===== src/rtl/mem_arb_pkg.sv =====
// Shared types and constants for the unified-memory arbiter.
// Latency: n/a; backpressure: n/a.
package mem_arb_pkg;

  typedef enum logic [1:0] {IDLE, ISSUE, WAIT, ACK} state_t;

  localparam logic PORT_CPU = 1'b0;
  localparam logic PORT_DBG = 1'b1;

  localparam int MEMLAT_MIN = 1;
  localparam int MEMLAT_MAX = 7;
  localparam int CNTW       = 3;

endpackage


===== src/rtl/mem_arbiter_rr.sv =====
// 2-way round-robin picker: the port not granted last wins a tie.
// Latency: combinational; backpressure: none, the caller holds the pointer.
module rr_arb2
  import mem_arb_pkg::*;
(
  input  logic [1:0] req,
  input  logic       last,
  output logic       win
);

  always_comb begin
    win = PORT_CPU;
    if (req[PORT_CPU] && req[PORT_DBG]) win = ~last;
    else if (req[PORT_DBG])            win = PORT_DBG;
  end

endmodule


===== src/rtl/mem_arbiter.sv =====
// Serializes core and debug req/ack masters onto one synchronous-read memory.
// Latency: write acks in cycle 2, read in cycle 2+MEMLAT; losers wait for the access plus one IDLE cycle.
module mem_arbiter
  import mem_arb_pkg::*;
#(
  parameter int WIDTH  = 32,
  parameter int ADRW   = 32,
  parameter int MEMLAT = 1
) (
  input  logic             clk,
  input  logic             reset,
  input  logic             cpu_req,
  input  logic             cpu_we,
  input  logic [ADRW-1:0]  cpu_adr,
  input  logic [WIDTH-1:0] cpu_wd,
  output logic [WIDTH-1:0] cpu_rd,
  output logic             cpu_ack,
  input  logic             dbg_req,
  input  logic             dbg_we,
  input  logic [ADRW-1:0]  dbg_adr,
  input  logic [WIDTH-1:0] dbg_wd,
  output logic [WIDTH-1:0] dbg_rd,
  output logic             dbg_ack,
  output logic [ADRW-1:0]  mem_adr,
  output logic [WIDTH-1:0] mem_wd,
  output logic             mem_we,
  input  logic [WIDTH-1:0] mem_rdata,
  output logic             busy,
  output logic             owner
);

  if (MEMLAT < MEMLAT_MIN || MEMLAT > MEMLAT_MAX) begin : g_bad_memlat
    $error("mem_arbiter: MEMLAT out of range 1..7");
  end

  state_t          state;
  logic            ptr;
  logic [CNTW-1:0] cnt;
  logic            win;

  rr_arb2 u_rr (
    .req  ({dbg_req, cpu_req}),
    .last (ptr),
    .win  (win)
  );

  always_ff @(posedge clk or posedge reset) begin
    if (reset) begin
      state   <= IDLE;
      ptr     <= PORT_DBG;
      cnt     <= '0;
      owner   <= PORT_CPU;
      busy    <= 1'b0;
      cpu_ack <= 1'b0;
      dbg_ack <= 1'b0;
      mem_we  <= 1'b0;
      mem_adr <= '0;
      mem_wd  <= '0;
      cpu_rd  <= '0;
      dbg_rd  <= '0;
    end else begin
      cpu_ack <= 1'b0;
      dbg_ack <= 1'b0;
      mem_we  <= 1'b0;
      case (state)
        IDLE: begin
          if (cpu_req || dbg_req) begin
            owner   <= win;
            mem_adr <= (win == PORT_DBG) ? dbg_adr : cpu_adr;
            mem_wd  <= (win == PORT_DBG) ? dbg_wd  : cpu_wd;
            mem_we  <= (win == PORT_DBG) ? dbg_we  : cpu_we;
            busy    <= 1'b1;
            state   <= ISSUE;
          end
        end
        ISSUE: begin
          // mem_we doubles as the latched write flag for the granted access
          if (mem_we) begin
            if (owner == PORT_DBG) dbg_ack <= 1'b1;
            else                   cpu_ack <= 1'b1;
            state <= ACK;
          end else begin
            cnt   <= CNTW'(MEMLAT);
            state <= WAIT;
          end
        end
        WAIT: begin
          if (cnt == CNTW'(1)) begin
            if (owner == PORT_DBG) begin
              dbg_rd  <= mem_rdata;
              dbg_ack <= 1'b1;
            end else begin
              cpu_rd  <= mem_rdata;
              cpu_ack <= 1'b1;
            end
            state <= ACK;
          end else begin
            cnt <= cnt - CNTW'(1);
          end
        end
        ACK: begin
          ptr   <= owner;
          busy  <= 1'b0;
          state <= IDLE;
        end
        default: state <= IDLE;
      endcase
    end
  end

endmodule


===== config.mk =====
export PLATFORM = ihp-sg13g2
export DESIGN_NAME = mem_arbiter
export DESIGN_NICKNAME = d
export VERILOG_FILES = /design/src/rtl/mem_arb_pkg.sv /design/src/rtl/mem_arbiter_rr.sv /design/src/rtl/mem_arbiter.sv
export SDC_FILE = /design/constraint.sdc
export NUM_CORES = 1
export LEC_CHECK = 0
export ABC_CLOCK_PERIOD_IN_PS = 5400
export BUFFER_PORTS_ARGS = -buffer_cell sg13g2_buf_2
export CAP_MARGIN = 20
export CORE_MARGIN = 22
export CORE_UTILIZATION = 30
export CTS_CLUSTER_SIZE = 6
export DETAILED_ROUTE_END_ITERATION = 16
export SETUP_SLACK_MARGIN = 0.15
export SYNTH_ARGS = -nofsm -noshare
export SYNTH_HDL_FRONTEND = slang
export SYNTH_SLANG_ARGS = --single-unit
export TNS_END_PERCENT = 5

===== constraint.sdc =====
create_clock -name clk -period 5.4 [get_ports clk]
set_clock_uncertainty 0.2 [all_clocks]
set_input_delay 0.81 -clock clk [delete_from_list [all_inputs] [get_ports clk]]
set_output_delay 0.81 -clock clk [all_outputs]
set_load 0.02 [all_outputs]

# Word level (Yosys, flattened, before mapping)
# Cells that the tools add are included.
dict set report word_totals {
  register_bits 139
  in_bits 166
  out_inout_bits 133
  elab_cells 58
}
dict set report op_classes {
  n_addsub 1
  n_eq_ne 8
  muxes 24
  bitwise 2
  n_reduce_logical 11
}
# operator n
set op_table {}
lappend op_table {{$mux W32} 2}
lappend op_table {{$mux W1} 13}
lappend op_table {{$reduce_and A3 Y1} 3}
lappend op_table {{$ne A2 B2 Y1 const B} 4}
lappend op_table {{$pmux W2 S4} 1}
lappend op_table {{$mux W3} 2}
lappend op_table {{$pmux W1 S2} 3}
lappend op_table {{$pmux W3 S2} 1}
lappend op_table {{$reduce_and A2 Y1} 3}
lappend op_table {{$eq A2 B2 Y1 const B} 2}
lappend op_table {{$mux W2} 2}
lappend op_table {{$reduce_bool A2 Y1} 2}
lappend op_table {{$eq A3 B1 Y1 const B} 1}
lappend op_table {{$sub A3 B1 Y3 const B} 1}
lappend op_table {{$eq A2 B1 Y1 const B} 1}
lappend op_table {{$logic_not A2 Y1} 1}
lappend op_table {{$not A1 Y1} 2}
lappend op_table {{$logic_and A1 B1 Y1} 1}
lappend op_table {{$logic_or A1 B1 Y1} 1}

# Logic depth before layout (Yosys ltp)
# Gate-level depths: netlist of the first run.
dict set report logic_depth {
  word_depth 5
  mapped_depth 6
}

# Hierarchy
# From an unflattened synthesis of the first run, not the netlist that was laid out.
dict set report unflattened {
  hier_cells 401
  hier_area_um2 11200.3
}
# module instances cells_per_inst area_per_inst_um2 seq_area_each_um2
set by_module_without_submodules {}
lappend by_module_without_submodules {mem_arbiter 1 399 11178.5 6809.4}
lappend by_module_without_submodules {rr_arb2 1 2 21.8 0.0}

# Worst setup path before layout of the first run
# OpenSTA, ideal clock, no wires.
dict set report synth_path {
  path_kind {input to register}
  from {in dbg_req}
  to {reg mem_adr[0]}
  setup_ps 130
  t_arrival_ps 1399
  t_required_ps 5070
  path_slack_ps 3671
  cell_stages 6
  path_cell_list {buf_1 buf_1 buf_2 and2_1 a221oi_1 a22oi_1}
}
dict set report synth_via {
  elab_chain_cells 3
  elab_cells_between_ends 6
  classes_between {mux (3); reduce/logical (3)}
}
# element line_no
set synth_lines {}
lappend synth_lines {{start, declared} mem_arbiter.sv:18} ;# input logic dbg_req,
lappend synth_lines {{$mux W1 / $logic_and A1 B1 Y1 (equally long branches)} {mem_arbiter_rr.sv:14, mem_arbiter_rr.sv:13}}
lappend synth_lines {{$mux W1} mem_arbiter_rr.sv:13} ;# if (req[PORT_CPU] && req[PORT_DBG]) win = ~last;
lappend synth_lines {{$mux W32} mem_arbiter.sv:69} ;# mem_adr <= (win == PORT_DBG) ? dbg_adr : cpu_adr;
lappend synth_lines {{end signal, assigned} mem_arbiter.sv:69}
lappend synth_lines {{end, declared} mem_arbiter.sv:24} ;# output logic [ADRW-1:0] mem_adr,
# Parallel ways exist; a longest one is shown, timed or not.
# A chain may end at the register's enable or synchronous reset.

# Worst setup path after layout of the first run
dict set report layout_path {
  from {in dbg_req}
  to {reg mem_adr[10]}
}
# Same word-level chain as after synthesis.

==> results list, run 1 <==
- Run status: finished with violations
- Violations in the final reports: fanout limit
- Clock slew at the register clock pins of the worst setup and hold paths: 0.02 ns
- Source of the worst register-to-register timing path: owner$_DFFE_PP0P_
- Critical path's largest stage delay: 0.26 ns
- The worst hold path terminates at mem_adr[8]$_DFFE_PP0P_.
- Critical Path Most Common Cell: buf_1
- The final-report hold violation count came to 0.
- Entering global routing, the biggest net connects 17 pins.
* Maximum fanout encountered on the critical timing path: 8
- The floorplan step set the die width to 246 µm.
- For this design, the CTS-stage hold fixing added 0 buffers.
- Summing every instance area after synthesis gives 12,200 µm².
* Number of H-tree branching levels: 5
- Input/output buffers: 298
* Amount of wire on Metal4 after detailed routing: 632 µm
- Actual transition at the worst max-transition pin: 0.424 ns
- In this run the power spent charging and discharging nets is 1.45 mW.
* Total iterations of the first detailed-routing run: 4
- For this block, the routed nets add up to 35.9 mm of wire.
- Global route total overflow: 0
* Routed vias: 6,298
- Area growth from synthesis to layout: 36.1%
- Fill cell total of the finished layout: 2,454
* Ratio of cells with drive above 1 in the final layout: 34.2%
* Required time reported for the critical path endpoint: 5.43 ns
- Worst Reg-to-Reg Cells: 5
- Across the run, the number of max-cap violations was 0.
- Routability-driven placement finished with a final weighted congestion of 0.629.
- Counting I/O delays and the setup requirement, the final critical path takes 2.20 ns.
- Pins over their fanout limit: 1
- STA puts the critical path data arrival time at 2.24 ns.
- GRT Util Overall: 7.69%
* Root Buffer: buf_8
* First-pass GRT wire length: 52.2 mm
* Worst-skew pair later-pin latency: 0.36 ns
* R2R Path End: dbg_rd[13]$_DFFE_PP0P_
- Dividing the detail-routed wire length by the instance count gives 34.5 µm.
* Critical path buffers and inverters: 6
* Synthesized area per cell: 19.2 µm²
- Highest Signal Layer: Metal4
- Resize count post-CTS: 0
- Wire segments on Metal3 add up to 18.4 mm in the final route.
* Final TNS setup: 0 ns
* Register-to-Register Setup Slack: 3.53 ns
- Starting DRT DRC Count: 409
- Final ANT Viol Nets: 0
- In the routed design, unresolved DRC markers number 0.
- STA classifies the critical path startpoint as a primary input.
- The floorplan step defined a core boundary enclosing 40,400 µm².
- Number of clock sinks: 139
- Tap cell instance count: 0
- Endpoint kind of the worst setup timing path: flip-flop
- Antenna violations before repair: 0
- Remaining max-slew budget at the tightest pin: 83.1%
- Gate family responsible for the most delay along the worst path: buffers and inverters
* Diodes inserted: 0
- The die is 246 µm tall.
* Synthesized netlist cell count: 637
* Internal Pwr Total: 3.62 mW
- Wire length the detailed router placed on Metal2: 16.9 mm
- Count of distinct cell types in the synthesized netlist: 26
- Period utilization: 40.8%
- Once detailed placement completed, the half-perimeter wirelength came to 29.7 mm.
* Switching Share: 28.6%
* Post-CTS setup buffers: 0
- The critical path goes through buf_2 -> buf_1 -> or2_1 -> nand2_1 -> buf_1 -> buf_1 -> buf_1 -> buf_1 -> a22oi_1.
* Startpoint of the most critical hold path: mem_adr[8]$_DFFE_PP0P_
* Power density of the placed cells: 305 nW/µm²
* Layout net count: 1,197
- The via count of the first global-routing pass was 6,891.
- Peak Freq: 454 MHz
* TritonCTS clock tree: built
- The setup path with the least slack is of type in2reg.
* Warning count from the yosys run: 1
- Share of power burned in the clock network: 24.9%
- The final count of pins violating max slew is 0.
- Seq/Total Area, Yosys: 55.7%
* Average vias per placed instance: 6.06
- Unrepaired setup endpoints after global routing: false
- Placement-stage worst setup slack: 2.79 ns
* Worst supply voltage drop on vdd: 4.50 mV
- Row generation in the floorplan step produced 53 rows.
- Cell at the slowest stage of the critical path: buf_1
- Setup violations remaining at the end of the flow were counted as 0.
* Starting density of the core: 30.3%
- Total CTS buffers: 49
* Worst hold-check path type: reg2reg
- Lkg Pwr: 1610 nW
- Clock Path Buffers: 3
* Net count after synthesis: 803
- Worst setup margin: 3.20 ns
- Die outline area: 60,500 µm²
* Instance count along the most critical hold path: 2
- Combinational logic burns 30.7% of the power.
* Power share of the sequential group: 44.4%
* Total I/O pin count: 299
* Total of flip-flops plus latches after synthesis: 139
## registers in the layout (all words and copies together) (netlist names)
name and cells:
owner 1, state 2, ptr 1, cpu_ack 1, busy 1, dbg_ack 1, mem_wd 32, mem_we 1
mem_adr 32, dbg_rd 32, cnt 3, cpu_rd 32
## power by group through the flow
stage | logic [mW] | registers (mW) | clock network, mW
6_report | 1.56 | 2.25 | 1.26
5_1_grt | 1.68 | 2.30 | 1.32
4_1_cts | 1.56 | 2.26 | 1.28
3_5_place_dp | 1.56 | 2.26 | 0
3_3_place_gp | 1.55 | 2.26 | 0
2_1_floorplan | 0.675 | 2.51 | 0
## per-stage QoR
step | power (mW) | cell area, µm² | hold slack [ns] | util (%) | cells
2_1_floorplan | 3.18 | 12200 | 0.0704 | - | 637
3_3_place_gp | 3.80 | 15100 | 0.0856 | 37.3 | 980
3_5_place_dp | 3.82 | 15100 | 0.0866 | 37.3 | 980
4_1_cts | 5.10 | 16600 | 0.0936 | 41.2 | 1040
5_1_grt | 5.30 | 16600 | 0.112 | 41.2 | 1040
6_report | 5.07 | 16600 | 0.0905 | 41.2 | 1040
## cell usage in the layout (no fill, tap or decap)
cell	netlist	routed
buf_16	1	16
buf_1	43	111
or3_1	1	1
a21o_1	1	1
a21oi_1	4	4
nand2b_1	3	3
inv_1	71	82
mux2_2	4	4
o21ai_1	71	71
a22oi_1	66	66
xor2_1	1	1
nor2_1	2	2
nand2_1	6	6
nor2b_1	1	1
a221oi_1	65	65
and2_1	66	66
nor4_2	2	2
mux2_1	60	60
nand3_1	2	2
or2_1	2	2
nand2b_2	2	2
buf_8	7	33
nor4_1	1	1
or3_2	1	1
buf_2	15	298
dfrbpq_1	139	139
## final cells by class
cell class	count	area, µm²	area share (%)
inverter	71	386	2.32
clock buffer	49	1500	9.04
clock inverter	11	59.9	0.360
multi-input combinational	361	4380	26.3
sequential	139	6810	40.9
timing repair buffer	409	3510	21.1
## worst min-delay path, delay by kind of cell, from the launching register on
family	cells	cell delay, ns
compound gates	1	0.05
flops	1	0.17
buf+inv	1	0.03
## routing by layer
layer	vias up	GRT usage (%)
Metal1	3208	-
Metal2	2978	17.1
Metal3	112	13.9
Metal4	0	0
Metal5	-	0
## cell usage after synthesis, drive strengths merged
cell type | n | area, µm²
mux2 | 64 | 1170
nor4 | 3 | 54.4
nor2 | 2 | 14.5
a22oi | 66 | 716
o21ai | 71 | 644
nor2b | 1 | 9.07
a221oi | 65 | 943
a21o | 1 | 12.7
inv | 71 | 386
a21oi | 4 | 36.3
nand2 | 6 | 43.5
dfrbpq | 139 | 6810
xor2 | 1 | 14.5
nand3 | 2 | 18.1
or3 | 2 | 27.2
buf | 66 | 659
nand2b | 5 | 56.2
or2 | 2 | 18.1
and2 | 66 | 599
## cells by family (layout without fill, tap and decap cells)
| family | count (synthesis) | count (layout) | synth area share (%) |
|---|---|---|---|
| AO/OA/AOI/OAI | 207 | 207 | 19.2 |
| flip-flops | 139 | 139 | 55.7 |
| buffers and inverters | 137 | 540 | 8.55 |
| AND/OR/NAND/NOR | 89 | 89 | 6.87 |
| multiplexers | 64 | 64 | 9.55 |
| XOR/XNOR | 1 | 1 | 0.119 |
## worst max path at each step
stage / startpoint / to / cells past startpoint
floorplan: reset / busy$_DFFE_PP0P_ / 1
global placement: dbg_req / mem_adr[13]$_DFFE_PP0P_ / 9
detailed placement: dbg_req / mem_adr[10]$_DFFE_PP0P_ / 9
CTS: dbg_req / mem_adr[10]$_DFFE_PP0P_ / 9
global route: dbg_req / mem_adr[12]$_DFFE_PP0P_ / 9
finish: dbg_req / mem_adr[10]$_DFFE_PP0P_ / 9
No activity file was read; power rests on OpenSTA's default activity.
==> run 2: changes to the inputs <==
--- a/config.mk
+++ b/config.mk
@@ -5,7 +5,7 @@
 export SDC_FILE = /design/constraint.sdc
 export NUM_CORES = 1
 export LEC_CHECK = 0
-export ABC_CLOCK_PERIOD_IN_PS = 5400
+export ABC_CLOCK_PERIOD_IN_PS = 2200
 export BUFFER_PORTS_ARGS = -buffer_cell sg13g2_buf_2
 export CAP_MARGIN = 20
 export CORE_MARGIN = 22
==> constraint.sdc (replaced) <==
create_clock -name clk -period 2.2 [get_ports clk]
set_clock_uncertainty 0.2 [all_clocks]
set_input_delay 0.33 -clock clk [delete_from_list [all_inputs] [get_ports clk]]
set_output_delay 0.33 -clock clk [all_outputs]
set_load 0.02 [all_outputs]
==> run 2 against run 1 <==
  * The flow still finishes with violations (fanout limit)
  * Wire length rose by 9.1%
  * First-iteration DRC count down 6.6%
  * Largest cell class unchanged
  * Flip-flop and latch count stayed put
  * Register-to-register slack got worse by 3.1 ns
  * Core utilization grew 4.4 points
  * Via count grew 9.4%
  * Non-clock buffer count rose by 118
  * Highest routed layer is now Metal5
  * Die area is the same
  * Hold slack worse by 0.026 ns
==> results list, run 2 (synthesis results as in run 1) <==
- Cell at the slowest stage of the critical path: dlygate4sd3_1
- Summed over all layers, the routed wires come to 39.2 mm.
- Clock slew at the register clock pins of the worst setup and hold paths: 0.03 ns
- Post-CTS setup buffers: 0
- Counting along the longest clock path gives a buffer depth of 3.
- At the pin with the least slew margin, the transition time is 0.433 ns.
- The highest metal layer carrying signal wires in the routed design is Metal5.
* Resize count post-CTS: 0
* Total CTS buffers: 49
- The number of antenna violations at the first check in global routing is 0.
* Diodes inserted: 0
- DRC violations left: 0
* Violations in the final reports: fanout limit
- Max-slew violation count: 0
- The post-route netlist has 32.6% of its cells at a drive strength greater than 1.
- The final-report hold violation count was 0.
- The clock tree synthesis step divided the H-tree into 5 levels.
* Critical Path Most Common Cell: buf_1
* Critical path's largest stage delay: 0.38 ns
- Number of clock sinks: 139
- The worst setup path is launched from a flip-flop.
* Routed wirelength normalized by instance count: 33.9 µm
- Global route total overflow: 0
- Die X-Extent: 246 µm
- Run status: finished with violations
* Commonest non-fill, non-tap cell in the layout: buf_2
- Unrepaired setup endpoints after global routing: false
- The floorplan has 53 rows.
- In the finished design, the share of the clock period the worst path needs comes to 80.5%.
- Final TNS setup: 0 ns
* Cts hold-fix bufs: 98
- Cells along the critical path: nand2b_1 -> buf_1 -> buf_1 -> nand3_1 -> a21oi_1 -> dlygate4sd3_1
* Pins over their fanout limit: 1
- The flow inserted 0 tap cells.
* Input/output buffers: 298
* Final setup fails: 0
- GRT Util Overall: 8.44%
- For this configuration, the core starts out at a cell density of 30.3%.
* Crit path kind: reg2reg
- In this run the standard cell core region covers 40,400 µm².
* Endpoint kind of the worst setup timing path: flip-flop
- Root Buffer: buf_8
- The worst path in the final design needs a cycle of 1.77 ns, including I/O delays and setup.
- TritonCTS clock tree: built
* Maximum fanout encountered on the critical timing path: 8
- Detail Placement HPWL: 30.1 mm
- Using the TritonRoute via totals, the vias-per-cell ratio works out to 5.95.
- For this block, the initial DRC count from the detailed router was 382.
- Largest net degree at the start of global routing: 17
* Peak Freq: 564 MHz
- In this run the power density over the cells is 688 nW/µm².
* Number of global-route vias before repair: 7,392
- Across the VDD grid, the largest voltage drop is 11.7 mV.
- RePlAce Congestion: 0.625
- Remaining max-slew budget at the tightest pin: 82.8%
* Die outline area: 60,500 µm²
- Total iterations of the first detailed-routing run: 5
- The min-delay analysis places its worst path in the category in2async.
* Placement-stage worst setup slack: 0.566 ns
* Amount of wire on Metal4 after detailed routing: 889 µm
- The first global-routing pass estimated 57.7 mm of wire.
- Summed over all cells, the static leakage comes to 1540 nW.
* Total I/O pin count: 299
- Critical path data arrival time: 1.82 ns
- Leaving out fill and tap cells, the most frequent cells in the layout are buf_2, dfrbpq_1, buf_1.
- The detailed router placed 6,888 vias in this run.
* Metal3 wire len: 19.6 mm
* Area growth from synthesis to layout: 50.7%
* Layout net count: 1,315
* Number of maximum-capacitance constraint violations: 0
- STA puts the critical path data required time at 2.25 ns.
- Worst-skew pair later-pin latency: 0.36 ns
* Worst setup margin: 0.428 ns
- The count of nets left with antenna violations once routing finished came out at 0.
- Wire length the detailed router placed on Metal2: 18.7 mm
- The floorplan step set the die height to 246 µm.
-- run 2: cell type report --
cell class	instances	area (µm²)
Clock buffer	49	1500
Clock inverter	11	59.9
Sequential cell	139	6810
Timing Repair Buffer	527	5300
Fill cell	2330	22000
Multi-Input combinational cell	361	4380
Inverter	71	388
-- run 2: metrics by stage --
step	cells	hold slack [ns]	cell area [µm²]	util, %	total power [mW]
final	1158	0.0640	18400	45.7	12.7
after global placement	1000	0.0849	15300	37.8	9.39
after floorplan	637	0.0704	12200	-	7.79
after global routing	1158	0.0547	18400	45.7	13.3
after detailed placement	1000	0.0879	15300	37.8	9.44
after CTS	1158	0.0458	18400	45.7	12.7
-- run 2: per-layer routing --
metal   up-vias  GRT usage, %
Metal1     3456             -
Metal2     3257          19.2
Metal3      173          14.9
Metal4        2        0.0929
Metal5        -             0
-- run 2: worst paths after layout --
check                                      startpoint                endpoint  slack (ns)  depth (start not counted)
worst min-delay path                            reset  cpu_rd[17]$_DFFE_PP0P_        0.06                          2
worst max-delay path                  ptr$_DFFE_PP1P_        mem_we$_DFF_PP0_        0.43                          6
min in group clk                           dbg_adr[2]  mem_adr[2]$_DFFE_PP0P_        0.08                          4
max in group asynchronous                       reset         ptr$_DFFE_PP1P_        1.14                          5
worst min register to register  mem_wd[2]$_DFFE_PP0P_   mem_wd[2]$_DFFE_PP0P_        0.10                          2
worst max register to register        ptr$_DFFE_PP1P_        mem_we$_DFF_PP0_        0.43                          6
-- run 2: critical path, delay by kind of cell (launching register included) --
kind            cells  cell delay [ns]
buf+inv             3             0.85
simple gates        2             0.29
flops               1             0.24
compound gates      1             0.07
-- run 2: where the power goes --
part           total [mW]  internal [mW]  switching [mW]
Sequential           5.56           5.10           0.454
Combinational        4.02           1.76            2.26
Clock                3.12           2.17           0.947
Total                12.7           9.03            3.66
==> run 3: changes to the inputs <==
--- a/config.mk
+++ b/config.mk
@@ -5,7 +5,7 @@
 export SDC_FILE = /design/constraint.sdc
 export NUM_CORES = 1
 export LEC_CHECK = 0
-export ABC_CLOCK_PERIOD_IN_PS = 2200
+export ABC_CLOCK_PERIOD_IN_PS = 1590
 export BUFFER_PORTS_ARGS = -buffer_cell sg13g2_buf_2
 export CAP_MARGIN = 20
 export CORE_MARGIN = 22
==> constraint.sdc (replaced) <==
create_clock -name clk -period 1.59 [get_ports clk]
set_clock_uncertainty 0.2 [all_clocks]
set_input_delay 0.2385 -clock clk [delete_from_list [all_inputs] [get_ports clk]]
set_output_delay 0.2385 -clock clk [all_outputs]
set_load 0.02 [all_outputs]
==> run 3 against run 2 <==
  * The flow still finishes with violations (fanout limit)
  * Hold slack worse by 0.056 ns
  * Maximum frequency is 24% higher
  * Sequential share of layout area is 1.8 points lower
  * Largest power group unchanged
==> results list, run 3 (synthesis results as in run 1) <==
- Run status: finished with violations
- Violations in the final reports: fanout limit
- Post-CTS timing repair inserted 0 buffers for setup.
- Critical path's largest stage delay: 0.22 ns
* Power consumption: 17.8 mW
* Endpoint kind of the worst setup timing path: flip-flop
- The final count of pins violating max slew was 0.
- After detailed routing, the number of remaining DRC violations is 0.
* Die X-Extent: 246 µm
- The number of antenna violations at the first check in global routing is 0.
* Core area: 40,400 µm²
- Counting I/O delays and the setup requirement, the final critical path takes 1.42 ns.
* Actual transition at the worst max-transition pin: 0.274 ns
* Floorplan row count: 53
- Cells along the critical path: nand2b_2 -> nor4_2 -> buf_8 -> buf_8 -> buf_1 -> mux2_1
- Number of maximum-capacitance constraint violations: 0
* Ratio of cells with drive above 1 in the final layout: 32.1%
* Critical Path Most Common Cell: buf_8
* Number of global-route vias before repair: 7,627
- Global route total overflow: 0
- Total CTS buffers: 49
- Critical path data arrival time: 1.47 ns
* Final TNS setup: 0 ns
- Starting density of the core: 30.3%
- The slowest stage of the critical path belongs to the cell dfrbpq_1.
- Commonest non-fill, non-tap cell in the layout: buf_2
- Static timing analysis puts the maximum clock frequency at 702 MHz.
- Clock slew at the register clock pins of the worst setup and hold paths: 0.03 ns
- Placed Instance Area: 15,500 µm²
* Power density of the placed cells: 919 nW/µm²
- First-pass GRT wire length: 61.1 mm
* Crit path kind: reg2reg
- Final setup fails: 0
- The worst-case IR drop observed on VDD is 12.9 mV.
- The HPWL after detailed placement is 30.3 mm.
* Vert. Die Dim: 246 µm
- In this run the worst path has a maximum fanout of 8.
* Root Buffer: buf_8
* Layout net count: 1,366
- Critical path buffers and inverters: 3
* Starting DRT DRC Count: 555
- In the layout the commonest cells are buf_2, dlygate4sd3_1, dfrbpq_1.
- Required time reported for the critical path endpoint: 1.64 ns
* Tap cell instance count: 0
- Unrepaired setup endpoints after global routing: true
* Lkg Pwr: 1500 nW
- Fill cell total of the finished layout: 2,236
- Period utilization: 89.6%
* Post-route design area: 19,400 µm²
- Clock Path Buffers: 3
- The detail route stage leaves a number of antenna-violating nets equal to 0.
- Across all layers, the routed design uses 7,245 vias.
- The worst setup path is launched from a flip-flop.
- Number of endpoints with negative hold slack in the final report: 0
- The area growth from synthesis to layout is 58.3%.
- After detailed routing, the number of vias per cell comes to 5.99.
- The max-fanout violation count was 1.
* Placement-stage worst setup slack: 0.134 ns
* Remaining max-slew budget at the tightest pin: 89.1%
* Gate family responsible for the most delay along the worst path: buffers and inverters
- Worst-skew pair later-pin latency: 0.36 ns
- Number of clock sinks: 139
* TritonCTS clock tree: built
* Diodes inserted: 0
- Worst hold-check path type: in2reg
- The congestion estimate from routability-driven global placement came to 0.625.
* Worst setup margin: 0.165 ns
- For this run, the detailed router's first-pass iteration total came to 4.
- Routed wirelength normalized by instance count: 34.6 µm
* Input/output buffers: 298
- Pin placement for this block handled 299 I/O pins.
- Number of H-tree branching levels: 5
- GRT Util Overall: 9.05%
- Die outline area: 60,500 µm²
* Wire length reported by the detailed router: 41.8 mm
- Largest net degree at the start of global routing: 17
run 3: cell count changes in the layout (fill, tap and decap cells not counted), sizes merged:
cell,delta
buf,+8
dlygate4sd3,+43
run 3: through the flow:
stage	util [%]	hold slack (ns)	instances
after floorplan	-	0.0704	637
after global placement	38.4	0.0845	1008
after detailed placement	38.4	0.0884	1008
after CTS	47.9	0.000650	1209
after global routing	48.0	0.00693	1209
final	48.0	0.00778	1209
run 3: what timing repair did:
action	CTS	global route
resized for setup	0	2
hold endpoints to repair	132	0
endpoints found under the setup margin	0	53
hold buffers	141	0
run 3: metal layers:
metal | up-vias | wire, µm | GRT usage (%)
Metal2 | 3441 | 20200 | 20.9
Metal1 | 3559 | - | -
Metal3 | 245 | 19900 | 15.4
Metal4 | 0 | 1640 | 0.515
Metal5 | - | 0 | 0
run 3: path summary, 6_finish.rpt:
check	start	end	slack [ns]	depth (start not counted)
max in group asynchronous	reset	dbg_rd[3]$_DFFE_PP0P_	0.39	5
hold / removal	dbg_adr[25]	mem_adr[25]$_DFFE_PP0P_	0.008	4
hold reg to reg	mem_adr[29]$_DFFE_PP0P_	mem_adr[29]$_DFFE_PP0P_	0.09	2
setup / recovery	cnt[1]$_DFFE_PP0P_	dbg_rd[21]$_DFFE_PP0P_	0.17	6
setup reg to reg	cnt[1]$_DFFE_PP0P_	dbg_rd[21]$_DFFE_PP0P_	0.17	6
min in group asynchronous	reset	mem_wd[0]$_DFFE_PP0P_	0.39	4
run 3: layout make-up:
class	count	area (µm²)	area share (%)
inverters	71	392	2.02
flip-flops and latches	139	6810	35.2
multi-input cells	361	4380	22.6
repair buffers	578	6220	32.1
clock buffers	49	1500	7.77
clock inverters	11	59.9	0.309
run 3: worst register-to-register path, stage delays in order, from the launching register on:
cell and delay, ns:
dfrbpq_1 0.22, nand2b_2 0.15, nor4_2 0.16, buf_8 0.13, buf_8 0.09, buf_1 0.15, mux2_1 0.20
run 3: where the power goes:
| group | internal, mW | switching, mW |
|---|---|---|
| sequential | 7.06 | 0.630 |
| clock | 3.00 | 1.34 |
| combinational | 2.56 | 3.21 |
